### src/rtl/add_sub_seq.sv
// Chunk-serial multi-precision adder/subtractor: width*words operands pass one chunk per cycle
// through a single AddSubC. Optional zero flag output Z is enabled with ADD_SUB_SEQ_ZERO_FLAG_EN.

package lau_pkg;
    typedef enum logic {FAST, SMALL} speed_e;
endpackage

module AddSubC #(
    parameter int             width = 8,
    parameter lau_pkg::speed_e speed = lau_pkg::FAST
) (
    input  logic [width-1:0] A,
    input  logic [width-1:0] B,
    input  logic             CI,
    input  logic             SUB,
    output logic [width-1:0] S,
    output logic             CO
);
    logic [width-1:0] b_x;
    logic             c_in;
    logic             c_out;

    // Subtract as A + ~B + ~CI; the borrow is the inverted carry.
    assign b_x  = B ^ {width{SUB}};
    assign c_in = CI ^ SUB;
    assign CO   = c_out ^ SUB;

    generate
        if (speed == lau_pkg::FAST) begin : g_fast
            logic [width:0] sum;
            assign sum   = {1'b0, A} + {1'b0, b_x} + {{width{1'b0}}, c_in};
            assign S     = sum[width-1:0];
            assign c_out = sum[width];
        end else begin : g_ripple
            logic [width:0] c;
            assign c[0] = c_in;
            for (genvar gi = 0; gi < width; gi++) begin : g_bit
                assign S[gi]   = A[gi] ^ b_x[gi] ^ c[gi];
                assign c[gi+1] = (A[gi] & b_x[gi]) | (c[gi] & (A[gi] ^ b_x[gi]));
            end
            assign c_out = c[width];
        end
    endgenerate
endmodule

module add_sub_seq #(
    parameter int              width = 8,
    parameter int              words = 4,
    parameter lau_pkg::speed_e speed = lau_pkg::FAST
) (
    input  logic                   CLK,
    input  logic                   RST,
    input  logic [width*words-1:0] A,
    input  logic [width*words-1:0] B,
    input  logic                   CI,
    input  logic                   SUB,
    input  logic                   IN_VALID,
    output logic                   IN_READY,
    output logic [width*words-1:0] S,
    output logic                   CO,
    output logic                   OUT_VALID,
    input  logic                   OUT_READY
`ifdef ADD_SUB_SEQ_ZERO_FLAG_EN
    ,
    output logic                   Z
`endif
);
    localparam int N  = width * words;
    localparam int CW = (words > 1) ? $clog2(words) : 1;

    typedef enum logic [1:0] {IDLE, RUN, DONE} state_e;

    state_e          state_q, state_d;
    logic [N-1:0]    a_q, a_d, b_q, b_d, s_q, s_d;
    logic            sub_q, sub_d, carry_q, carry_d, co_q, co_d;
    logic            out_valid_q, out_valid_d, in_ready_q, in_ready_d;
    logic [CW-1:0]   cnt_q, cnt_d;
    logic [width-1:0] a_cur, b_cur, ch_s;
    logic            ch_co;
`ifdef ADD_SUB_SEQ_ZERO_FLAG_EN
    logic            nz_q, nz_d, z_q, z_d;
`endif

    always_comb begin
        a_cur = '0;
        b_cur = '0;
        for (int k = 0; k < words; k++) begin
            if (cnt_q == CW'(k)) begin
                a_cur = a_q[k*width +: width];
                b_cur = b_q[k*width +: width];
            end
        end
    end

    AddSubC #(
        .width (width),
        .speed (speed)
    ) u_addsub (
        .A   (a_cur),
        .B   (b_cur),
        .CI  (carry_q),
        .SUB (sub_q),
        .S   (ch_s),
        .CO  (ch_co)
    );

    always_comb begin
        state_d     = state_q;
        a_d         = a_q;
        b_d         = b_q;
        s_d         = s_q;
        sub_d       = sub_q;
        carry_d     = carry_q;
        co_d        = co_q;
        cnt_d       = cnt_q;
        out_valid_d = out_valid_q;
        in_ready_d  = in_ready_q;
`ifdef ADD_SUB_SEQ_ZERO_FLAG_EN
        nz_d        = nz_q;
        z_d         = z_q;
`endif
        case (state_q)
            IDLE: begin
                if (IN_VALID) begin
                    a_d        = A;
                    b_d        = B;
                    sub_d      = SUB;
                    carry_d    = CI;
                    cnt_d      = '0;
                    in_ready_d = 1'b0;
                    state_d    = RUN;
`ifdef ADD_SUB_SEQ_ZERO_FLAG_EN
                    nz_d       = 1'b0;
`endif
                end
            end
            RUN: begin
                for (int k = 0; k < words; k++) begin
                    if (cnt_q == CW'(k)) s_d[k*width +: width] = ch_s;
                end
                carry_d = ch_co;
`ifdef ADD_SUB_SEQ_ZERO_FLAG_EN
                nz_d    = nz_q | (|ch_s);
`endif
                if (cnt_q == CW'(words - 1)) begin
                    co_d        = ch_co;
                    out_valid_d = 1'b1;
                    state_d     = DONE;
`ifdef ADD_SUB_SEQ_ZERO_FLAG_EN
                    z_d         = ~(nz_q | (|ch_s));
`endif
                end else begin
                    cnt_d = cnt_q + 1'b1;
                end
            end
            DONE: begin
                if (OUT_READY) begin
                    out_valid_d = 1'b0;
                    in_ready_d  = 1'b1;
                    state_d     = IDLE;
                end
            end
            default: state_d = IDLE;
        endcase
    end

    always_ff @(posedge CLK or posedge RST) begin
        if (RST) begin
            state_q     <= IDLE;
            a_q         <= '0;
            b_q         <= '0;
            s_q         <= '0;
            sub_q       <= 1'b0;
            carry_q     <= 1'b0;
            co_q        <= 1'b0;
            cnt_q       <= '0;
            out_valid_q <= 1'b0;
            in_ready_q  <= 1'b1;
`ifdef ADD_SUB_SEQ_ZERO_FLAG_EN
            nz_q        <= 1'b0;
            z_q         <= 1'b0;
`endif
        end else begin
            state_q     <= state_d;
            a_q         <= a_d;
            b_q         <= b_d;
            s_q         <= s_d;
            sub_q       <= sub_d;
            carry_q     <= carry_d;
            co_q        <= co_d;
            cnt_q       <= cnt_d;
            out_valid_q <= out_valid_d;
            in_ready_q  <= in_ready_d;
`ifdef ADD_SUB_SEQ_ZERO_FLAG_EN
            nz_q        <= nz_d;
            z_q         <= z_d;
`endif
        end
    end

    assign S         = s_q;
    assign CO        = co_q;
    assign OUT_VALID = out_valid_q;
    assign IN_READY  = in_ready_q;
`ifdef ADD_SUB_SEQ_ZERO_FLAG_EN
    assign Z         = z_q;
`endif
endmodule
### config.mk
export PLATFORM = ihp-sg13g2
export DESIGN_NAME = add_sub_seq
export DESIGN_NICKNAME = d
export VERILOG_FILES = /design/src/rtl/add_sub_seq.sv
export SDC_FILE = /design/constraint.sdc
export NUM_CORES = 1
export LEC_CHECK = 0
export BUFFER_PORTS_ARGS = -buffer_cell sg13g2_buf_2
export CELL_PAD_IN_SITES_DETAIL_PLACEMENT = 0
export CELL_PAD_IN_SITES_GLOBAL_PLACEMENT = 1
export CORE_ASPECT_RATIO = 0.7
export CORE_UTILIZATION = 42
export DETAILED_ROUTE_END_ITERATION = 12
export PLACE_DENSITY = 0.73
export SKIP_CTS_REPAIR_TIMING = 1
export SLEW_MARGIN = 40
export SYNTH_ARGS = -nofsm -noshare
export SYNTH_HDL_FRONTEND = slang
export SYNTH_HIERARCHICAL = 1
export SYNTH_SLANG_ARGS = --single-unit
### constraint.sdc
create_clock -name CLK -period 2.04 [get_ports CLK]
set_input_delay 0 -clock CLK [delete_from_list [all_inputs] [get_ports CLK]]
set_output_delay 0 -clock CLK [all_outputs]
set_load 0.01 [all_outputs]
# After elaboration in Yosys (flattened, before gate mapping)
# Cells that the tools add are included.
[totals] input_bits=70 word_cells=66 reg_bits=105
[op_classes] eq_ne=9 bitwise_logic=3 n_addsub=3 n_mux=23 reduce_logical=15
[op_table] operator="$mux 8" n=8
[op_table] operator="$reduce_and 2->1" n=6
[op_table] operator="$reduce_and 3->1" n=4
[op_table] operator="$mux 2" n=5
[op_table] operator="$add 8x8->9" n=1
[op_table] operator="$add 9x1->9" n=1
[op_table] operator="$ne 2x2->1 const B" n=4
[op_table] operator="$xor 8x8->8" n=1
[op_table] operator="$eq 2x2->1 const B" n=3
[op_table] operator="$pmux 1 s2" n=3
[op_table] operator="$pmux 2 s3" n=1
[op_table] operator="$reduce_bool 2->1" n=3
[op_table] operator="$mux 1" n=5
[op_table] operator="$eq 2x1->1 const B" n=2
[op_table] operator="$logic_not 2->1" n=2
[op_table] operator="$pmux 2 s2" n=1
[op_table] operator="$add 2x1->2 const B" n=1
[op_table] operator="$xor 1x1->1" n=2

# Depth between registers and ports, before layout
# Gate-level depths: netlist of run 1.
[depth] ltp_word=10 ltp_mapped=16

# Cells and area by module
# Netlist of run 1, hierarchy kept.
[by_module_without_submodules] mod="add_sub_seq" cells_per_inst=269 n_inst=1 area_each_um2=8150.2 seq_area_each_um2=5143.8
[by_module_without_submodules] mod="AddSubC" cells_per_inst=88 n_inst=1 area_each_um2=932.5 seq_area_each_um2=0.0

# Least setup slack after synthesis of run 1
# OpenSTA, ideal clock, no wires.
[synth_path] kind="flip-flop to flip-flop" from="register cnt_q[0]" to="register s_q[15], in the netlist S[15]" n_path_buf=3 setup_slack_ns=-0.081 t_arrival_ns=1.999 required_time_ns=1.918 path_stages_with_launch=16 cell_sequence="dfrbpq_1 -> buf_4 -> buf_4 -> mux4_1 -> a22oi_1 -> a221oi_1 -> o21ai_1 -> nand4_1 -> buf_4 -> nor3_2 -> or4_2 -> a221oi_1 -> nor2b_1 -> mux2_1 -> xnor2_1 -> mux2_1"
[synth_rtl] element="start, declared" line="77" rtl="logic [CW-1:0] cnt_q, cnt_d;"
[synth_rtl] element="start signal, assigned" line="191" rtl="cnt_q <= cnt_d;"
[synth_rtl] element="$logic_not 2->1" line="88" rtl="if (cnt_q == CW'(k)) begin"
[synth_rtl] element="$mux 8 (3 in series)" line="88"
[synth_rtl] element="$mux 8 (*)" line="88"
[synth_rtl] element="via a_cur[0]" line="78" rtl="logic [width-1:0] a_cur, b_cur, ch_s;"
[synth_rtl] element="$add 8x8->9 (*)" line="31" rtl="assign sum = {1'b0, A} + {1'b0, b_x} + {{width{1'b0}}, c_in};"
[synth_rtl] element="$add 9x1->9 (*)" line="31"
[synth_rtl] element="via ch_s[7]" line="78"
[synth_rtl] element="end signal, assigned" line="172" rtl="s_q <= '0;"
[synth_rtl] element="end signal, assigned" line="187" rtl="s_q <= s_d;"
[synth_rtl] element="end, declared" line="74" rtl="logic [N-1:0] a_q, a_d, b_q, b_d, s_q, s_d;"
# The timed path passes the listed nets; every way through them passes the cells marked *.
# A chain may end at the register's enable or synchronous reset.

# Final worst setup path of run 1
[layout_path] from="register cnt_q[0]" to="register s_q[31], in the netlist S[31]"
[layout_via] elab_chain_len=8
[layout_lines] element="$logic_not 2->1" line="88"
[layout_lines] element="$mux 8 (3 in series)" line="88"
[layout_lines] element="$mux 8 (*)" line="88"
[layout_lines] element="via b_cur[0]" line="78"
[layout_lines] element="$xor 8x8->8 (*)" line="24" rtl="assign b_x = B ^ {width{SUB}};"
[layout_lines] element="$add 8x8->9 (*)" line="31"
[layout_lines] element="$add 9x1->9 (*)" line="31"
[layout_lines] element="via ch_s[7]" line="78"
# Marks and branches as above.

==> impl_metrics.toml, run 1 <==
[status]
status = "finished with violations"
violations = "max-fanout violations, negative setup slack"

[critical_path]
crit_type = "register to register"
r2r_cells = 13
critPathArrivalTime_ps = 2230
max_stage_delay_ps = 310
critical_path.slowest_cell = "mux4_1"
required_ps = 2220
critPathMaxFanout = 6
worstPathCellList = "mux4_1 -> or2_1 -> nand4_1 -> nand4_1 -> nand4_1 -> buf_2 -> a21oi_2 -> or4_2 -> a221oi_1 -> nand2b_1 -> mux2_1 -> xnor2_1 -> mux2_1"
startpoint_type = "register"
critical-path-top-cell-by-count = "nand4_1"
endpoint_kind = "register"

[logic_synthesis]
yosysWarningCount = 4
yosysTopAreaCellShare = 0.566
ys_seq_area_frac = 0.566
ys_top_cells_by_count = "105 x dfrbpq_1, 99 x mux2_1, 16 x mux4_1, 16 x xnor2_1, 13 x o21ai_1"
synthTopCellsByArea = "dfrbpq_1 57%, mux2_1 20%, mux4_1 6.7%"
netlist_area_um2 = 9080
synth_area_per_cell_um2 = 25.4
synth_most_common_cell = "dfrbpq_1"
ys_types = 34
synthSimpleGateAreaFrac = 0.0563
synthMuxAreaShare = 0.265
ys_ff_latch = 105
synth_compound_area_frac = 0.0389
synth_top_flop_cell = "dfrbpq_1"
post-synth-top-area-cell = "dfrbpq_1"
synth_comb_area_leader = "multiplexers"
syn_inst = 357
synth-xor-area-share = 0.0304
syn_nets = 427

[cts]
cts_buffers = 17
clock-sinks = 105
htree_levels = 4
cts_max_path_buffers = 2
cts_tree = "built"
clk_latency_ps = 300
cts-root-buf = "buf_8"
path_clk_slew_ps = 30

[floorplan]
die_w_um = 211
die-area_um2 = 33300
tapCellCount = 0
rows = 32
start_util = 0.429
io_pins = 105
coreArea_um2 = 21200
die_h_um = 158

[sta]
fanout_violations = 1
period_share = 1.01
final-setup-viol-count = 4
rsz0062_at_grt = "true"
slew_violations = 0
period_minus_slack_ps = 2050
setup_ws_ps = -11.7
finalHoldViolCount = 0
fin_skew_ps = 5.54
relSlewSlack = 0.823
finalSetupTns_ps = -28.5
fmax_mhz = 487
worstMarginPinSlew_ps = 444

[final_layout]
fillers = 1065
seqCellArea_um2 = 5150
drive_above_1_share = 0.239
num_antenna_cells = 0
finalNetCount = 658
multi_input_area_um2 = 3550
area_growth_pct = 32.7

[global_route]
grt_pass1_vias = 3640
gr-total-overflow = 0
antenna_found_initial = 0
grt_util_all_layers = 0.0712
grt_max_degree = 17
grt_pass1_wl_mm = 25.9

[job]
maxCapViolations = 0

[placement]
io_buffer_count = 104
gp_congestion = 0.525
hpwl_mm = 13.5

[detailed_routing]
drc = 0
final_antenna_net_count = 0
drtPass1Iterations = 4
wl_per_cell_um = 29.9
vias = 3483
vias_per_cell = 5.87
drtIter0Drc = 133
wl_mm = 17.7

[worst_hold_path]
worstHoldPathType = "input port to asynchronous set/reset pin"
-- logic make-up (layout without fill, tap and decap cells) --
| family | count (synthesis) | count (layout) |
|---|---|---|
| xor+xnor | 19 | 19 |
| mux | 115 | 115 |
| simple gates | 55 | 55 |
| compound gates | 35 | 35 |
| buf+inv | 28 | 264 |
| flops | 105 | 105 |
-- final cells by class --
cell class	instances	area share
timing repair buffer	228	0.208
multi-input combinational	224	0.294
sequential	105	0.427
inverter	12	0.00572
clock inverter	7	0.00316
clock buffer	17	0.0622
-- metal layers --
metal / wire length, um / GRT usage / up-vias
Metal5: 0 / 0 / -
Metal4: 125 / 0 / 0
Metal3: 8540 / 0.128 / 27
Metal1: - / - / 1856
Metal2: 9080 / 0.161 / 1600
-- layout by cell type (no fill, tap or decap), types with 4 or more instances in the layout --
cell type        n
buf_1           48
dlygate4sd3_1   68
xnor2_1         16
buf_2          110
inv_1           17
o21ai_1         13
nor2_1           9
nand2_1         12
buf_16          16
nor2b_1          4
a22oi_1          4
mux2_1          99
dfrbpq_1       103
nand2b_1        10
a21oi_1         12
mux4_1          16
-- metrics by stage --
stage          utilization  hold WS [ps]  worst slack [ps]  area (um^2)  cells
6_report             0.569           216             -11.7        12100    593
5_1_grt              0.569           219              -158        12100    593
4_1_cts              0.512          -159              -138        10900    516
3_5_place_dp         0.475           154              -144        10100    492
3_3_place_gp         0.475           151             -25.4        10100    492
2_1_floorplan            -          81.0              23.4         9100    357
-- critical path, delay by kind of cell (launching register included) --
family / cells / cell delay (ps)
AO/OA/AOI/OAI: 2 / 120
XOR/XNOR: 1 / 150
buffers and inverters: 1 / 100
flip-flops: 1 / 240
multiplexers: 3 / 560
AND/OR/NAND/NOR: 6 / 750
-- sequential cells by signal, indices dropped and copies added, names as in the netlist --
register   count
b_q           32
OUT_VALID      1
IN_READY       1
a_q           32
state_q        2
carry_q        1
S             32
cnt_q          2
sub_q          1
CO             1
-- final timing paths --
check	slack, ps	startpoint	end
max	-10	cnt_q[0]	S[31]
min	220	RST	b_q[3]
max reg2reg	-10	cnt_q[0]	S[31]
min reg2reg	310	S[14]	S[14]
max in group asynchronous	1280	RST	a_q[18]
min in group CLK	220	OUT_READY	state_q[1]
Power of run 1 is left out: the tool's default activity adds up to more than one toggle a clock period on the data nets, which glitch-free logic cannot reach.
==> inputs of run 2 (changes only) <==
--- a/config.mk
+++ b/config.mk
@@ -8,13 +8,11 @@
 export BUFFER_PORTS_ARGS = -buffer_cell sg13g2_buf_2
 export CELL_PAD_IN_SITES_DETAIL_PLACEMENT = 0
 export CELL_PAD_IN_SITES_GLOBAL_PLACEMENT = 1
-export CORE_ASPECT_RATIO = 0.7
 export CORE_UTILIZATION = 42
 export DETAILED_ROUTE_END_ITERATION = 12
-export PLACE_DENSITY = 0.73
+export PLACE_DENSITY = 0.74
 export SKIP_CTS_REPAIR_TIMING = 1
 export SLEW_MARGIN = 40
 export SYNTH_ARGS = -nofsm -noshare
 export SYNTH_HDL_FRONTEND = slang
-export SYNTH_HIERARCHICAL = 1
 export SYNTH_SLANG_ARGS = --single-unit
==> impl_metrics.toml, run 2 <==
[detailed_routing]
drtPass1Iterations = 4
final_antenna_net_count = 0
vias_per_cell = 5.80
vias = 3689
drc = 0
wl_per_cell_um = 27.9
wl_mm = 17.7
drtIter0Drc = 146

[logic_synthesis]
ys_top_cells_by_count = "105 x dfrbpq_1, 90 x mux2_1, 26 x nand2_1"
syn_nets = 479
yosysTopAreaCellShare = 0.552
yosysWarningCount = 1
ys_seq_area_frac = 0.552
synth_area_per_cell_um2 = 22.8
ys_ff_latch = 105
synth_top_flop_cell = "dfrbpq_1"
synthTopCellsByArea = "dfrbpq_1 55%, mux2_1 18%, mux4_1 6.5%"
synth_most_common_cell = "dfrbpq_1"
netlist_area_um2 = 9320
ys_types = 33
post-synth-top-area-cell = "dfrbpq_1"
syn_inst = 409

[critical_path]
critical_path.slowest_cell = "dfrbpq_2"
startpoint_type = "register"
critPathArrivalTime_ps = 2160
required_ps = 2220
endpoint_kind = "register"
critPathMaxFanout = 7
max_stage_delay_ps = 240
crit_type = "register to register"
worstPathCellList = "mux2_1 -> a22oi_1 -> nand2_1 -> a221oi_1 -> a221oi_1 -> a21o_2 -> a21oi_2 -> buf_1 -> xnor2_1 -> mux2_1"

[global_route]
grt_max_degree = 17
antenna_found_initial = 0
grt_util_all_layers = 0.0682
grt_pass1_vias = 3746
gr-total-overflow = 0
grt_pass1_wl_mm = 25.8

[sta]
slew_violations = 0
fmax_mhz = 505
fin_skew_ps = 5.02
worstMarginPinSlew_ps = 482
period_minus_slack_ps = 1980
finalHoldViolCount = 0
relSlewSlack = 0.808
final-setup-viol-count = 0
period_share = 0.970
rsz0062_at_grt = "true"
finalSetupTns_ps = 0
fanout_violations = 1

[final_layout]
layout_common_cells = "110 x buf_2, 103 x dfrbpq_1, 90 x mux2_1"
num_antenna_cells = 0
area_growth_pct = 32.2
finalNetCount = 701
drive_above_1_share = 0.225
layout_commonest_cell = "buf_2"
layout.cells.non_filler = 636

[cts]
path_clk_slew_ps = 30
cts-root-buf = "buf_8"
cts_max_path_buffers = 2
clk_latency_ps = 300
clock-sinks = 105
htree_levels = 4
cts_tree = "built"
cts_buffers = 17

[worst_hold_path]
worstHoldPathType = "input port to register"

[placement]
io_buffer_count = 104
gp_congestion = 0.537
placed_cells = 533
hpwl_mm = 13.4

[floorplan]
die_w_um = 184
coreArea_um2 = 21900
die_h_um = 184
die-area_um2 = 33800
io_pins = 105
rows = 39
tapCellCount = 0
start_util = 0.426

[status]
status = "finished with violations"
violations = "max-fanout violations"

[job]
maxCapViolations = 0
run 2: cell types whose count changed after synthesis, moves of 5 or more:
cell	delta
mux2_1	-9
nor2_1	+9
nand2b_1	-6
nor2b_1	+6
and2_1	+10
nand2_1	+14
buf_1	+18
inv_1	+9
buf_8	-5
o21ai_1	+6
run 2: metrics by stage:
| step | area (um^2) | setup slack, ps | util | hold slack [ps] |
|---|---|---|---|---|
| floorplan | 9320 | 27.0 | - | 81.5 |
| global placement | 10300 | 45.6 | 0.472 | 166 |
| global route | 12300 | -97.5 | 0.563 | 82.0 |
| CTS | 11100 | -34.1 | 0.508 | -151 |
| detailed placement | 10300 | -16.8 | 0.472 | 162 |
| finish | 12300 | 61.3 | 0.563 | 66.2 |
run 2: final timing paths:
path | startpoint | end | slack [ps] | cells past startpoint
worst min register to register | S[31] | S[31] | 300 | 2
min in group asynchronous | RST | a_q[28] | 80 | 2
worst max-delay path | cnt_q[1] | S[21] | 60 | 10
worst max register to register | cnt_q[1] | S[21] | 60 | 10
worst min-delay path | CI | carry_q | 70 | 5
max in group asynchronous | RST | b_q[16] | 1300 | 5
run 2: cell type report:
type                            count  area, um^2
Inverter                           19         103
Fill cell                        1096        9550
Multi-Input combinational cell    258        3740
Sequential cell                   105        5150
Clock inverter                      7        38.1
Clock buffer                       17         749
Timing Repair Buffer              230        2530
run 2: logic make-up after synthesis:
family | synth area share
XOR/XNOR | 0.0249
flip-flops | 0.552
AND/OR/NAND/NOR | 0.0840
buffers and inverters | 0.0473
multiplexers | 0.241
AO/OA/AOI/OAI | 0.0508
run 2: metal layers:
layer   part of all wire  routed length, um  vias to the layer above  track usage
Metal1                 -                  -                     1981            -
Metal2              0.49               8680                     1648        0.147
Metal3              0.50               8780                       57        0.127
Metal4             0.013                230                        3            0
Metal5            0.0026                 46                        -            0
run 2: critical path, delay by kind of cell (launching register included):
kind / cells / cell delay, ps
AO/OA/AOI/OAI: 5 / 890
multiplexers: 2 / 330
flip-flops: 1 / 240
XOR/XNOR: 1 / 170
AND/OR/NAND/NOR: 1 / 120
buffers and inverters: 1 / 110
Power of run 2 is left out for the same reason.
